## config.mk

```make
export PLATFORM = ihp-sg13g2
export DESIGN_NAME = maze_walker
export DESIGN_NICKNAME = d
export VERILOG_FILES = /design/src/rtl/maze_pkg.sv /design/src/rtl/maze_dir_sel.sv /design/src/rtl/maze_walker.sv
export SDC_FILE = /design/constraint.sdc
export NUM_CORES = 1
export LEC_CHECK = 0
export CAP_MARGIN = 30
export CORE_MARGIN = 22
export CORE_UTILIZATION = 50
export CTS_BUF_LIST = sg13g2_buf_4
export CTS_CLUSTER_SIZE = 4
export DETAILED_ROUTE_END_ITERATION = 6
export DONT_BUFFER_PORTS = 1
export PLACE_DENSITY = 0.76
export SLEW_MARGIN = 20
export SYNTH_ARGS = -nofsm -noshare
export SYNTH_HDL_FRONTEND = slang
export SYNTH_SLANG_ARGS = --single-unit
```

## constraint.sdc

```tcl
create_clock -name clk -period 1.67 [get_ports clk]
set_input_delay 0.0835 -clock clk [delete_from_list [all_inputs] [get_ports clk]]
set_output_delay 0.0835 -clock clk [all_outputs]
set_load 0.005 [all_outputs]
```

## src/rtl/maze_pkg.sv

```systemverilog
// Shared types for the wall-follower maze walker: headings, turn helpers and FSM states.
// Pure definitions, no timing or flow control of its own.
package maze_pkg;

    typedef enum logic [1:0] {
        DIR_E = 2'd0,
        DIR_S = 2'd1,
        DIR_W = 2'd2,
        DIR_N = 2'd3
    } dir_t;

    typedef enum logic [2:0] {
        ST_IDLE  = 3'd0,
        ST_MARK  = 3'd1,
        ST_PROBE = 3'd2,
        ST_EVAL  = 3'd3,
        ST_MOVE  = 3'd4,
        ST_DONE  = 3'd5,
        ST_FAIL  = 3'd6
    } state_t;

    function automatic dir_t turn_right(input dir_t d);
        return dir_t'(d + 2'd1);
    endfunction

    function automatic dir_t turn_left(input dir_t d);
        return dir_t'(d + 2'd3);
    endfunction

    function automatic dir_t reverse(input dir_t d);
        return dir_t'(d + 2'd2);
    endfunction

endpackage

```

## src/rtl/maze_dir_sel.sv

```systemverilog
// Picks the k-th candidate heading for the chosen hand rule and its neighbour cell.
// Purely combinational; nb_valid is low when the step would leave the grid.
module maze_dir_sel
    import maze_pkg::*;
#(
    parameter int MAZE_W = 6
) (
    input  dir_t              heading,
    input  logic              hand,
    input  logic [1:0]        k,
    input  logic [MAZE_W-1:0] row,
    input  logic [MAZE_W-1:0] col,
    output dir_t              cand_dir,
    output logic [MAZE_W-1:0] nb_row,
    output logic [MAZE_W-1:0] nb_col,
    output logic              nb_valid
);

    localparam logic [MAZE_W-1:0] LAST = '1;

    always_comb begin
        case (k)
            2'd0:    cand_dir = hand ? turn_left(heading) : turn_right(heading);
            2'd1:    cand_dir = heading;
            2'd2:    cand_dir = hand ? turn_right(heading) : turn_left(heading);
            default: cand_dir = reverse(heading);
        endcase
    end

    always_comb begin
        nb_row   = row;
        nb_col   = col;
        nb_valid = 1'b1;
        case (cand_dir)
            DIR_E: begin
                nb_col   = col + MAZE_W'(1);
                nb_valid = (col != LAST);
            end
            DIR_S: begin
                nb_row   = row + MAZE_W'(1);
                nb_valid = (row != LAST);
            end
            DIR_W: begin
                nb_col   = col - MAZE_W'(1);
                nb_valid = (col != '0);
            end
            default: begin
                nb_row   = row - MAZE_W'(1);
                nb_valid = (row != '0);
            end
        endcase
    end

endmodule

```

## src/rtl/maze_walker.sv

```systemverilog
// Wall-follower maze solver over an external 1-bit cell memory; probe = 2 cycles, move = 1 cycle.
// start is ignored while busy; the memory must answer a read strobe on the following cycle.
module maze_walker
    import maze_pkg::*;
#(
    parameter int MAZE_W    = 6,
    parameter int STEP_W    = 12,
    parameter int MAX_STEPS = 4095,
    parameter int START_DIR = 0
) (
    input  logic              clk,
    input  logic              rst,
    input  logic              start,
    input  logic              hand_sel,
    input  logic [MAZE_W-1:0] starting_row,
    input  logic [MAZE_W-1:0] starting_col,
    input  logic              maze_in,
    output logic [MAZE_W-1:0] row,
    output logic [MAZE_W-1:0] col,
    output logic              maze_oe,
    output logic              maze_we,
    output logic              busy,
    output logic              done,
    output logic              fail,
    output logic [STEP_W-1:0] step_count
);

    localparam logic [MAZE_W-1:0] LAST       = '1;
    localparam logic [STEP_W-1:0] MAX_CNT    = STEP_W'(MAX_STEPS);
    localparam dir_t              START_HEAD = dir_t'(2'(START_DIR));

    state_t              state_q, state_d;
    logic [MAZE_W-1:0]   cur_row_q, cur_row_d, cur_col_q, cur_col_d;
    logic [MAZE_W-1:0]   st_row_q, st_row_d, st_col_q, st_col_d;
    logic [MAZE_W-1:0]   nb_row_q, nb_row_d, nb_col_q, nb_col_d;
    logic [MAZE_W-1:0]   row_q, row_d, col_q, col_d;
    dir_t                head_q, head_d, cand_q, cand_d;
    logic                hand_q, hand_d;
    logic [1:0]          k_q, k_d;
    logic [STEP_W-1:0]   step_q, step_d;
    logic                oe_q, oe_d, we_q, we_d;
    logic                busy_q, busy_d, done_q, done_d, fail_q, fail_d;

    logic [1:0]          sel_k;
    dir_t                sel_dir;
    logic [MAZE_W-1:0]   sel_row, sel_col;
    logic                sel_valid;
    logic                issue, go_fail, at_border, at_start;

    // The neighbour is looked up one cycle ahead so the strobe lands in PROBE and data in EVAL.
    always_comb begin
        sel_k = 2'd0;
        if (state_q == ST_PROBE || state_q == ST_EVAL) begin
            sel_k = k_q + 2'd1;
        end
    end

    maze_dir_sel #(
        .MAZE_W(MAZE_W)
    ) u_dir_sel (
        .heading (head_q),
        .hand    (hand_q),
        .k       (sel_k),
        .row     (cur_row_q),
        .col     (cur_col_q),
        .cand_dir(sel_dir),
        .nb_row  (sel_row),
        .nb_col  (sel_col),
        .nb_valid(sel_valid)
    );

    assign at_border = (cur_row_q == '0) || (cur_row_q == LAST) ||
                       (cur_col_q == '0) || (cur_col_q == LAST);
    assign at_start  = (cur_row_q == st_row_q) && (cur_col_q == st_col_q);

    always_comb begin
        state_d   = state_q;
        cur_row_d = cur_row_q;
        cur_col_d = cur_col_q;
        st_row_d  = st_row_q;
        st_col_d  = st_col_q;
        nb_row_d  = nb_row_q;
        nb_col_d  = nb_col_q;
        row_d     = row_q;
        col_d     = col_q;
        head_d    = head_q;
        cand_d    = cand_q;
        hand_d    = hand_q;
        k_d       = k_q;
        step_d    = step_q;
        busy_d    = busy_q;
        done_d    = done_q;
        fail_d    = fail_q;
        oe_d      = 1'b0;
        we_d      = 1'b0;
        issue     = 1'b0;
        go_fail   = 1'b0;

        case (state_q)
            ST_IDLE, ST_DONE, ST_FAIL: begin
                if (start) begin
                    st_row_d  = starting_row;
                    st_col_d  = starting_col;
                    cur_row_d = starting_row;
                    cur_col_d = starting_col;
                    row_d     = starting_row;
                    col_d     = starting_col;
                    hand_d    = hand_sel;
                    head_d    = START_HEAD;
                    k_d       = 2'd0;
                    step_d    = '0;
                    done_d    = 1'b0;
                    fail_d    = 1'b0;
                    busy_d    = 1'b1;
                    we_d      = 1'b1;
                    state_d   = ST_MARK;
                end
            end
            ST_MARK: issue = 1'b1;
            ST_PROBE: begin
                // oe_q low here means attempt k_q was off-grid and got skipped
                if (oe_q) begin
                    state_d = ST_EVAL;
                    row_d   = cur_row_q;
                    col_d   = cur_col_q;
                end else if (k_q == 2'd3) begin
                    go_fail = 1'b1;
                end else begin
                    issue = 1'b1;
                end
            end
            ST_EVAL: begin
                if (!maze_in) begin
                    state_d   = ST_MOVE;
                    cur_row_d = nb_row_q;
                    cur_col_d = nb_col_q;
                    row_d     = nb_row_q;
                    col_d     = nb_col_q;
                    head_d    = cand_q;
                    step_d    = (step_q == MAX_CNT) ? step_q : step_q + STEP_W'(1);
                    we_d      = 1'b1;
                end else if (k_q == 2'd3) begin
                    go_fail = 1'b1;
                end else begin
                    issue = 1'b1;
                end
            end
            ST_MOVE: begin
                if (at_border && !at_start) begin
                    state_d = ST_DONE;
                    busy_d  = 1'b0;
                    done_d  = 1'b1;
                end else if (step_q == MAX_CNT) begin
                    go_fail = 1'b1;
                end else begin
                    issue = 1'b1;
                end
            end
            default: state_d = ST_IDLE;
        endcase

        if (issue) begin
            state_d  = ST_PROBE;
            k_d      = sel_k;
            cand_d   = sel_dir;
            nb_row_d = sel_row;
            nb_col_d = sel_col;
            oe_d     = sel_valid;
            row_d    = sel_valid ? sel_row : cur_row_q;
            col_d    = sel_valid ? sel_col : cur_col_q;
        end

        if (go_fail) begin
            state_d = ST_FAIL;
            busy_d  = 1'b0;
            fail_d  = 1'b1;
            row_d   = cur_row_q;
            col_d   = cur_col_q;
        end
    end

    always_ff @(posedge clk) begin
        if (rst) begin
            state_q   <= ST_IDLE;
            cur_row_q <= '0;
            cur_col_q <= '0;
            st_row_q  <= '0;
            st_col_q  <= '0;
            nb_row_q  <= '0;
            nb_col_q  <= '0;
            row_q     <= '0;
            col_q     <= '0;
            head_q    <= DIR_E;
            cand_q    <= DIR_E;
            hand_q    <= 1'b0;
            k_q       <= 2'd0;
            step_q    <= '0;
            oe_q      <= 1'b0;
            we_q      <= 1'b0;
            busy_q    <= 1'b0;
            done_q    <= 1'b0;
            fail_q    <= 1'b0;
        end else begin
            state_q   <= state_d;
            cur_row_q <= cur_row_d;
            cur_col_q <= cur_col_d;
            st_row_q  <= st_row_d;
            st_col_q  <= st_col_d;
            nb_row_q  <= nb_row_d;
            nb_col_q  <= nb_col_d;
            row_q     <= row_d;
            col_q     <= col_d;
            head_q    <= head_d;
            cand_q    <= cand_d;
            hand_q    <= hand_d;
            k_q       <= k_d;
            step_q    <= step_d;
            oe_q      <= oe_d;
            we_q      <= we_d;
            busy_q    <= busy_d;
            done_q    <= done_d;
            fail_q    <= fail_d;
        end
    end

    assign row        = row_q;
    assign col        = col_q;
    assign maze_oe    = oe_q;
    assign maze_we    = we_q;
    assign busy       = busy_q;
    assign done       = done_q;
    assign fail       = fail_q;
    assign step_count = step_q;

endmodule

```

==> run_results.csv, run 1 <==
group,metric,value,unit
sta,drv_fanout,2,
synthesis,synth_ff_type,"dfrbpq_1",
routing,ant_nets,0,
min_path,holdPathEnd,"busy$_SDFFE_PP0P_",
clock_tree,clk_latency,0.29,ns
clock_tree,cts_max_level,4,
grt,grt-ovfl-total,0,
grt,track_usage,0.0882,
setup_path,critical_path_buf_inv_count,4,
synthesis,netlist_area,9090,sq um
grt,grt_pass1_vias,4927,
sta,worstMarginPinSlew,0.262,ns
min_path,min_path_type,"input port to flop",
clock_tree,cts_buffers,17,
setup_path,arrival,1.98,ns
synthesis,synth_area_leaders,"dfrbpq_1, nand2_1, a21oi_1",
setup_path,crit_path_max_incr_delay,0.21,ns
setup_path,timing.rr.start,"state_q[1]$_SDFFE_PP0P_",
pwr,pwr_density_cell,672,nW/um^2
routing,wl_metal2,10.4,mm
placed_design,gp_congestion,0.537,
setup_path,slowest_stage,"nor4_1",
setup_path,regToRegEndpoint,"nb_row_q[2]$_SDFFE_PP0P_",
clock_tree,clk_pin_slew,0.05,ns
routing,metal4_length,2.00,mm
sta,final_hold_viol_count,0,
status,status,"finished with violations",
setup_path,crit_cells,12,
synthesis,avgSynthCellArea,14.5,sq um
clock_tree,cts.path.max_buffers,2,
final_layout,drive_gt1_frac,0.120,
sta,rsz0062_at_grt,"yes",
pwr,irDropWorstVdd,12.4,mV
setup_path,crit_top_cell,"buf_1",
floorplanning,die_h,179,microns
synthesis,syn_inst,627,
final_layout,area_growth,22.3,%
placed_design,port_buffers,0,
sta,clock_skew,0.00967,ns
final_layout,multi_input_area,4800,sq um
final_layout,nNetsFinal,850,
synthesis,synth-warning-count,1,
final_layout,diodes,0,
setup_path,required,1.83,ns
final_layout,finalInstanceArea,11100,sq um
clock_tree,cts-root-buf,"buf_4",
grt,grt_first_pass_wirelength,31.8,mm
sta,layout_setup_ws,-0.157,ns
routing,metal3_length,9.53,mm
synthesis,netlist.area_leader.share,0.404,
routing,via_per_inst,6.36,
setup_path,timing_worst_setup_path_type,"flop to flop",
sta,clock.fmax,0.547,GHz
min_path,hold_depth,3,
floorplanning,core,17800,sq um
pwr,power,7.47,mW
final_layout,ff_latch_area,3690,sq um
sta,min_period,1.83,ns
floorplanning,tap-cell-count,0,
setup_path,reg2regPathDepth,12,
min_path,min_from,"start",
placed_design,place_area,9960,sq um
clock_tree,cts_sinks,75,
flow_run,maxCapViolCount,0,
pwr,leakagePower,479,nW
synthesis,yosysTopAreaCell,"dfrbpq_1",
floorplanning,placementRows,35,
floorplanning,dieArea,32000,sq um
floorplanning,start_util,0.511,
sta,fin_crit_sh,1.09,
synthesis,synth_cell_types,36,
status,failed_checks,"fanout limit, setup timing",
setup_path,path_max_fanout,7,
synthesis,netlist_top_cells_count,"nand2_1, dfrbpq_1, nor2_1, a21oi_1, o21ai_1",
routing,drt_wl_total,21.9,mm
clock_tree,cts_tree,"built",
sta,whs,0.0245,ns
routing,wl_per_cell,26.2,microns
synthesis,ys_ff_latch,75,
synthesis,synth_most_common_cell,"nand2_1",
placed_design,dpl_worst_slack,-0.0977,ns
sta,relSlewSlack,0.895,
routing,first_pass_iters,4,
sta,setup_tns,-0.924,ns
floorplanning,ios,46,
setup_path,cp_cell_sequence,"nor2b_2 > mux2_1 > buf_1 > a221oi_1 > buf_2 > buf_1 > nor4_1 > o21ai_1 > xor2_1 > buf_1 > mux2_1 > nor2_1",
setup_path,cp_top_family,"simple AND/OR/NAND/NOR gates",
synthesis,ys_seq_area_frac,0.404,
sta,drv_slew,0,
grt,antenna_found_initial,1,
sta,final-setup-viol-count,18,
routing,num_vias,5314,
final_layout,final.fill_count,897,
routing,remaining_drc_errors,0,
placed_design,hpwl,16.0,mm
grt,grt_start_max_net_pins,62,
floorplanning,fp.dieW,179,microns
setup_path,cp-start-kind,"flop",
routing,drtIter0Drc,384,
setup_path,cp-end-kind,"flop",
setup_path,ff2ff_setup_slack,-0.16,ns
[stage by stage]
stage,utilization,cells
after floorplan,-,701
after global placement,0.560,753
after detailed placement,0.560,753
after CTS,0.589,792
after global routing,0.625,836
final,0.625,836
[sequential cells by signal, summed over array words and instances, names as in the netlist]
| register | cells |
|---|---|
| step_count | 12 |
| col | 6 |
| cur_col_q | 6 |
| cur_row_q | 6 |
| nb_col_q | 6 |
| nb_row_q | 6 |
| row | 6 |
| st_col_q | 6 |
| st_row_q | 6 |
| state_q | 3 |
| cand_q | 2 |
| head_q | 2 |
| k_q | 2 |
| busy | 1 |
| done | 1 |
| fail | 1 |
| hand_q | 1 |
| maze_oe | 1 |
| maze_we | 1 |
[how the worst max path moves through the flow]
stage,startpoint,endpoint,slack (ns)
finish,state_q[1]$_SDFFE_PP0P_,nb_row_q[2]$_SDFFE_PP0P_,-0.16
global route,state_q[1]$_SDFFE_PP0P_,nb_row_q[2]$_SDFFE_PP0P_,-0.19
detailed placement,head_q[0]$_SDFFE_PP0P_,row[5]$_SDFFE_PP0P_,-0.1
global placement,cur_row_q[2]$_SDFFE_PP0P_,row[5]$_SDFFE_PP0P_,-0.09
CTS,head_q[0]$_SDFFE_PP0P_,row[2]$_SDFFE_PP0P_,0.0005
floorplan,cur_row_q[1]$_SDFFE_PP0P_,col[2]$_SDFFE_PP0P_,0.03
[final cells by class]
class / instances / share of cell area
inverters: 27 / 0.0132
clock buffers: 17 / 0.0222
flip-flops and latches: 75 / 0.332
repair buffers: 172 / 0.149
multi-input cells: 465 / 0.432
clock inverters: 5 / 0.00245
tie cells: 75 / 0.0490
[placed cells by master, fill, tap and decap left out, types with 6 or more instances in the layout]
master	instances
a221oi_1	16
xor2_1	7
nor2_2	8
and2_1	20
dlygate4sd3_1	18
o21ai_1	44
nor3_1	31
nand3_1	22
a21o_1	8
inv_1	32
nor2_1	56
xnor2_1	23
nand4_1	10
mux2_1	17
nor4_1	9
nand2b_1	12
dfrbpq_2	11
buf_4	24
buf_8	7
or2_1	6
buf_2	24
nand2_1	71
buf_1	115
dfrbpq_1	64
a21oi_1	48
nor2b_1	6
tiehi	75
nor4_2	8
[worst reg2reg max path: stages (launching register included)]
cell and delay (ns):
dfrbpq_2 0.20, nor2b_2 0.17, mux2_1 0.16, buf_1 0.08
a221oi_1 0.08, buf_2 0.13, buf_1 0.10, nor4_1 0.21
o21ai_1 0.13, xor2_1 0.13, buf_1 0.09, mux2_1 0.11
nor2_1 0.09
[cells by family after synthesis]
kind of cell / Yosys count / share of synthesized area
flip-flops: 75 / 0.404
other: 1 / 0.000799
buffers and inverters: 86 / 0.0829
XOR/XNOR: 30 / 0.0479
multiplexers: 19 / 0.0423
AND/OR/NAND/NOR: 292 / 0.283
AO/OA/AOI/OAI: 124 / 0.139
[power breakdown]
part	total, mW	internal [mW]	switching (mW)
registers	3.31	3.05	0.253
clock network	0.821	0.380	0.440
logic	3.34	1.52	1.82
[layer usage]
metal	share of wire	track usage	vias up
Metal5	0.0013	0	-
Metal4	0.091	0.00347	4
Metal3	0.43	0.139	345
Metal2	0.47	0.220	2410
Metal1	-	-	2555
[repair_timing]
action	4_1_cts	5_1_grt
pin swaps	11	27
hold buffers	5	15
endpoints found under the hold margin	60	55
setup buffers	12	33
setup endpoints to repair	26	52
gates resized for setup	17	41
(Power assumes the default switching activity.)
==> run 2, diff against run 1 <==
--- a/config.mk
+++ b/config.mk
@@ -12,7 +12,7 @@
 export CTS_CLUSTER_SIZE = 4
 export DETAILED_ROUTE_END_ITERATION = 6
 export DONT_BUFFER_PORTS = 1
-export PLACE_DENSITY = 0.76
+export PLACE_DENSITY = 0.8
 export SLEW_MARGIN = 20
 export SYNTH_ARGS = -nofsm -noshare
 export SYNTH_HDL_FRONTEND = slang
==> run_results.csv, run 2 (synthesis gave the netlist of run 1 again) <==
group,metric,value,unit
grt,use_metal4,0.00535,
grt,top_usage_layer,"Metal2",
setup_path,timing_worst_setup_path_type,"flop to flop",
routing,drt_wl_total,21.9,mm
final_layout,multi_input_area,4850,sq um
routing,first_pass_iters,5,
pwr,p_int,4.84,mW
clock_tree,cts_tree,"built",
grt,grt_pass1_vias,4863,
floorplanning,start_util,0.511,
placed_design,hpwl,15.9,mm
grt,grt_start_max_net_pins,62,
setup_path,arrival,1.93,ns
clock_tree,cts_max_level,4,
setup_path,cp-startpoint,"hand_q$_SDFFE_PP0P_",
pwr,pwr_density_cell,658,nW/um^2
grt,use_metal3,0.135,
clock_tree,cts.path.max_buffers,2,
routing,wl_metal2,10.2,mm
pwr,p_switching,2.47,mW
setup_path,regToRegEndpoint,"col[3]$_SDFFE_PP0P_",
clock_tree,cts-root-buf,"buf_4",
setup_path,crit_path_max_incr_delay,0.19,ns
setup_path,reg2regPathDepth,11,
sta,setup_tns,-0.719,ns
sta,layout_setup_ws,-0.109,ns
routing,metal3_length,9.17,mm
routing,metal4_length,2.42,mm
status,failed_checks,"fanout limit, setup timing",
min_path,hold_depth,2,
sta,clock.fmax,0.562,GHz
setup_path,crit_top_cell,"a221oi_1",
final_layout,final_util,0.625,
grt,antenna_found_initial,0,
pwr,irDropWorstVdd,9.34,mV
clock_tree,cts_buffers,17,
routing,via_per_inst,6.43,
floorplanning,die_h,179,microns
status,status,"finished with violations",
sta,worstMarginPinSlew,0.268,ns
routing,num_vias,5349,
sta,relSlewSlack,0.893,
sta,final-setup-viol-count,13,
final_layout,largest_register_ffs,12,
grt,grt_first_pass_wirelength,32.0,mm
flow_run,maxCapViolCount,0,
routing,drtIter0Drc,495,
sta,whs,0.0203,ns
floorplanning,placementRows,35,
clock_tree,clk_latency,0.30,ns
setup_path,slowest_stage,"dfrbpq_1",
pwr,power,7.31,mW
final_layout,nNetsFinal,846,
pwr,seqPwrFrac,0.449,
routing,wl_per_cell,26.3,microns
routing,remaining_drc_errors,0,
setup_path,required,1.82,ns
pwr,pwr-share-clk,0.112,
min_path,holdPathEnd,"nb_col_q[0]$_SDFFE_PP0P_",
final_layout,diodes,0,
final_layout,drive_gt1_frac,0.115,
grt,grt-ovfl-total,0,
pwr,comb_power_share,0.439,
final_layout,layout_common_cells,"buf_1, tiehi, nand2_1",
placed_design,port_buffers,0,
pwr,leakagePower,481,nW
placed_design,dp.cells,749,
final_layout,final_common_cell,"buf_1",
min_path,min_from,"rst",
sta,min_period,1.78,ns
setup_path,ff2ff_setup_slack,-0.11,ns
sta,fin_crit_sh,1.07,
setup_path,cp-end-kind,"flop",
setup_path,cp-start-kind,"flop",
placed_design,gp_congestion,0.553,
grt,grt_util_metal2,0.225,
sta,final_hold_viol_count,0,
sta,drv_slew,0,
sta,drv_fanout,2,
pwr,swShare,0.338,
setup_path,cp_cell_sequence,"xnor2_1 > buf_2 > mux2_1 > a221oi_1 > buf_2 > buf_8 > nor4_2 > o21ai_1 > xnor2_1 > a221oi_1 > a221oi_1",
setup_path,critical_path_buf_inv_count,3,
setup_path,timing.rr.start,"hand_q$_SDFFE_PP0P_",
floorplanning,core,17800,sq um
floorplanning,tap-cell-count,0,
clock_tree,cts_sinks,75,
sta,clock_skew,0.00945,ns
setup_path,path_max_fanout,6,
min_path,min_path_type,"input port to flop",
final_layout,final.fill_count,890,
routing,ant_nets,0,
setup_path,cp_top_family,"compound AO/OA/AOI/OAI gates",
clock_tree,clk_pin_slew,0.05,ns
final_layout,fin_cells,832,
final_layout,ff_latch_area,3680,sq um
final_layout,area_growth,22.3,%
sta,rsz0062_at_grt,"yes",
floorplanning,ios,46,
floorplanning,dieArea,32000,sq um
floorplanning,fp.dieW,179,microns
grt,track_usage,0.0884,
==> run 2: cell types whose count changed in the layout (fill, tap and decap cells not counted), moves of 3 or more <==
cell / delta
dfrbpq_1: +6
buf_1: -6
dlygate4sd3_1: +5
dfrbpq_2: -6
buf_8: -3
nor4_2: +5
nor4_1: -5
==> run 2: through the flow <==
stage | cell area, sq um | setup WS (ns)
finish | 11100 | -0.109
detailed placement | 9850 | -0.0944
global placement | 9850 | -0.00629
global route | 11100 | -0.185
floorplan | 9630 | 0.0304
CTS | 10500 | -0.0329
==> run 2: layout make-up <==
class | instances | share of cell area
Clock buffer | 17 | 0.0222
Clock inverter | 5 | 0.00245
Inverter | 27 | 0.0132
Multi-Input combinational cell | 465 | 0.437
Sequential cell | 75 | 0.331
Tie cell | 75 | 0.0490
Timing Repair Buffer | 168 | 0.145
==> run 2: timing repair <==
action	in CTS	in global routing
endpoints found under the setup margin	21	47
hold buffers	11	13
hold endpoints to repair	60	51
setup buffers	20	19
pin swaps	14	40
resized for setup	12	44
==> run 2: worst max path at each step <==
stage / end / cells past startpoint
after floorplan: col[2]$_SDFFE_PP0P_ / 11
after global placement: col[2]$_SDFFE_PP0P_ / 10
after detailed placement: row[4]$_SDFFE_PP0P_ / 9
after CTS: row[3]$_SDFFE_PP0P_ / 10
after global routing: row[3]$_SDFFE_PP0P_ / 11
final: col[3]$_SDFFE_PP0P_ / 11
==> run 2: power by group through the flow <==
stage | Clock (mW) | Combinational (mW) | Sequential, mW
6_report | 0.822 | 3.21 | 3.28
3_3_place_gp | 0 | 2.66 | 3.30
2_1_floorplan | 0 | 2.16 | 3.18
3_5_place_dp | 0 | 2.75 | 3.32
5_1_grt | 0.905 | 3.46 | 3.32
4_1_cts | 0.827 | 2.90 | 3.28
==> run 2: per-layer routing <==
layer	share of wire	up-vias
Metal1	-	2543
Metal2	0.47	2387
Metal3	0.42	408
Metal4	0.11	11
Metal5	0.0029	-
==> run 2: worst reg2reg max path, delay by kind of cell, from the launching register on <==
kind / cells / stage delay (ns)
AOI/OAI and AO/OA: 4 / 0.61
and+or+nand+nor: 1 / 0.04
DFF: 1 / 0.19
muxes: 1 / 0.18
xor gates and xnor gates: 2 / 0.24
buffers and inverters: 3 / 0.37
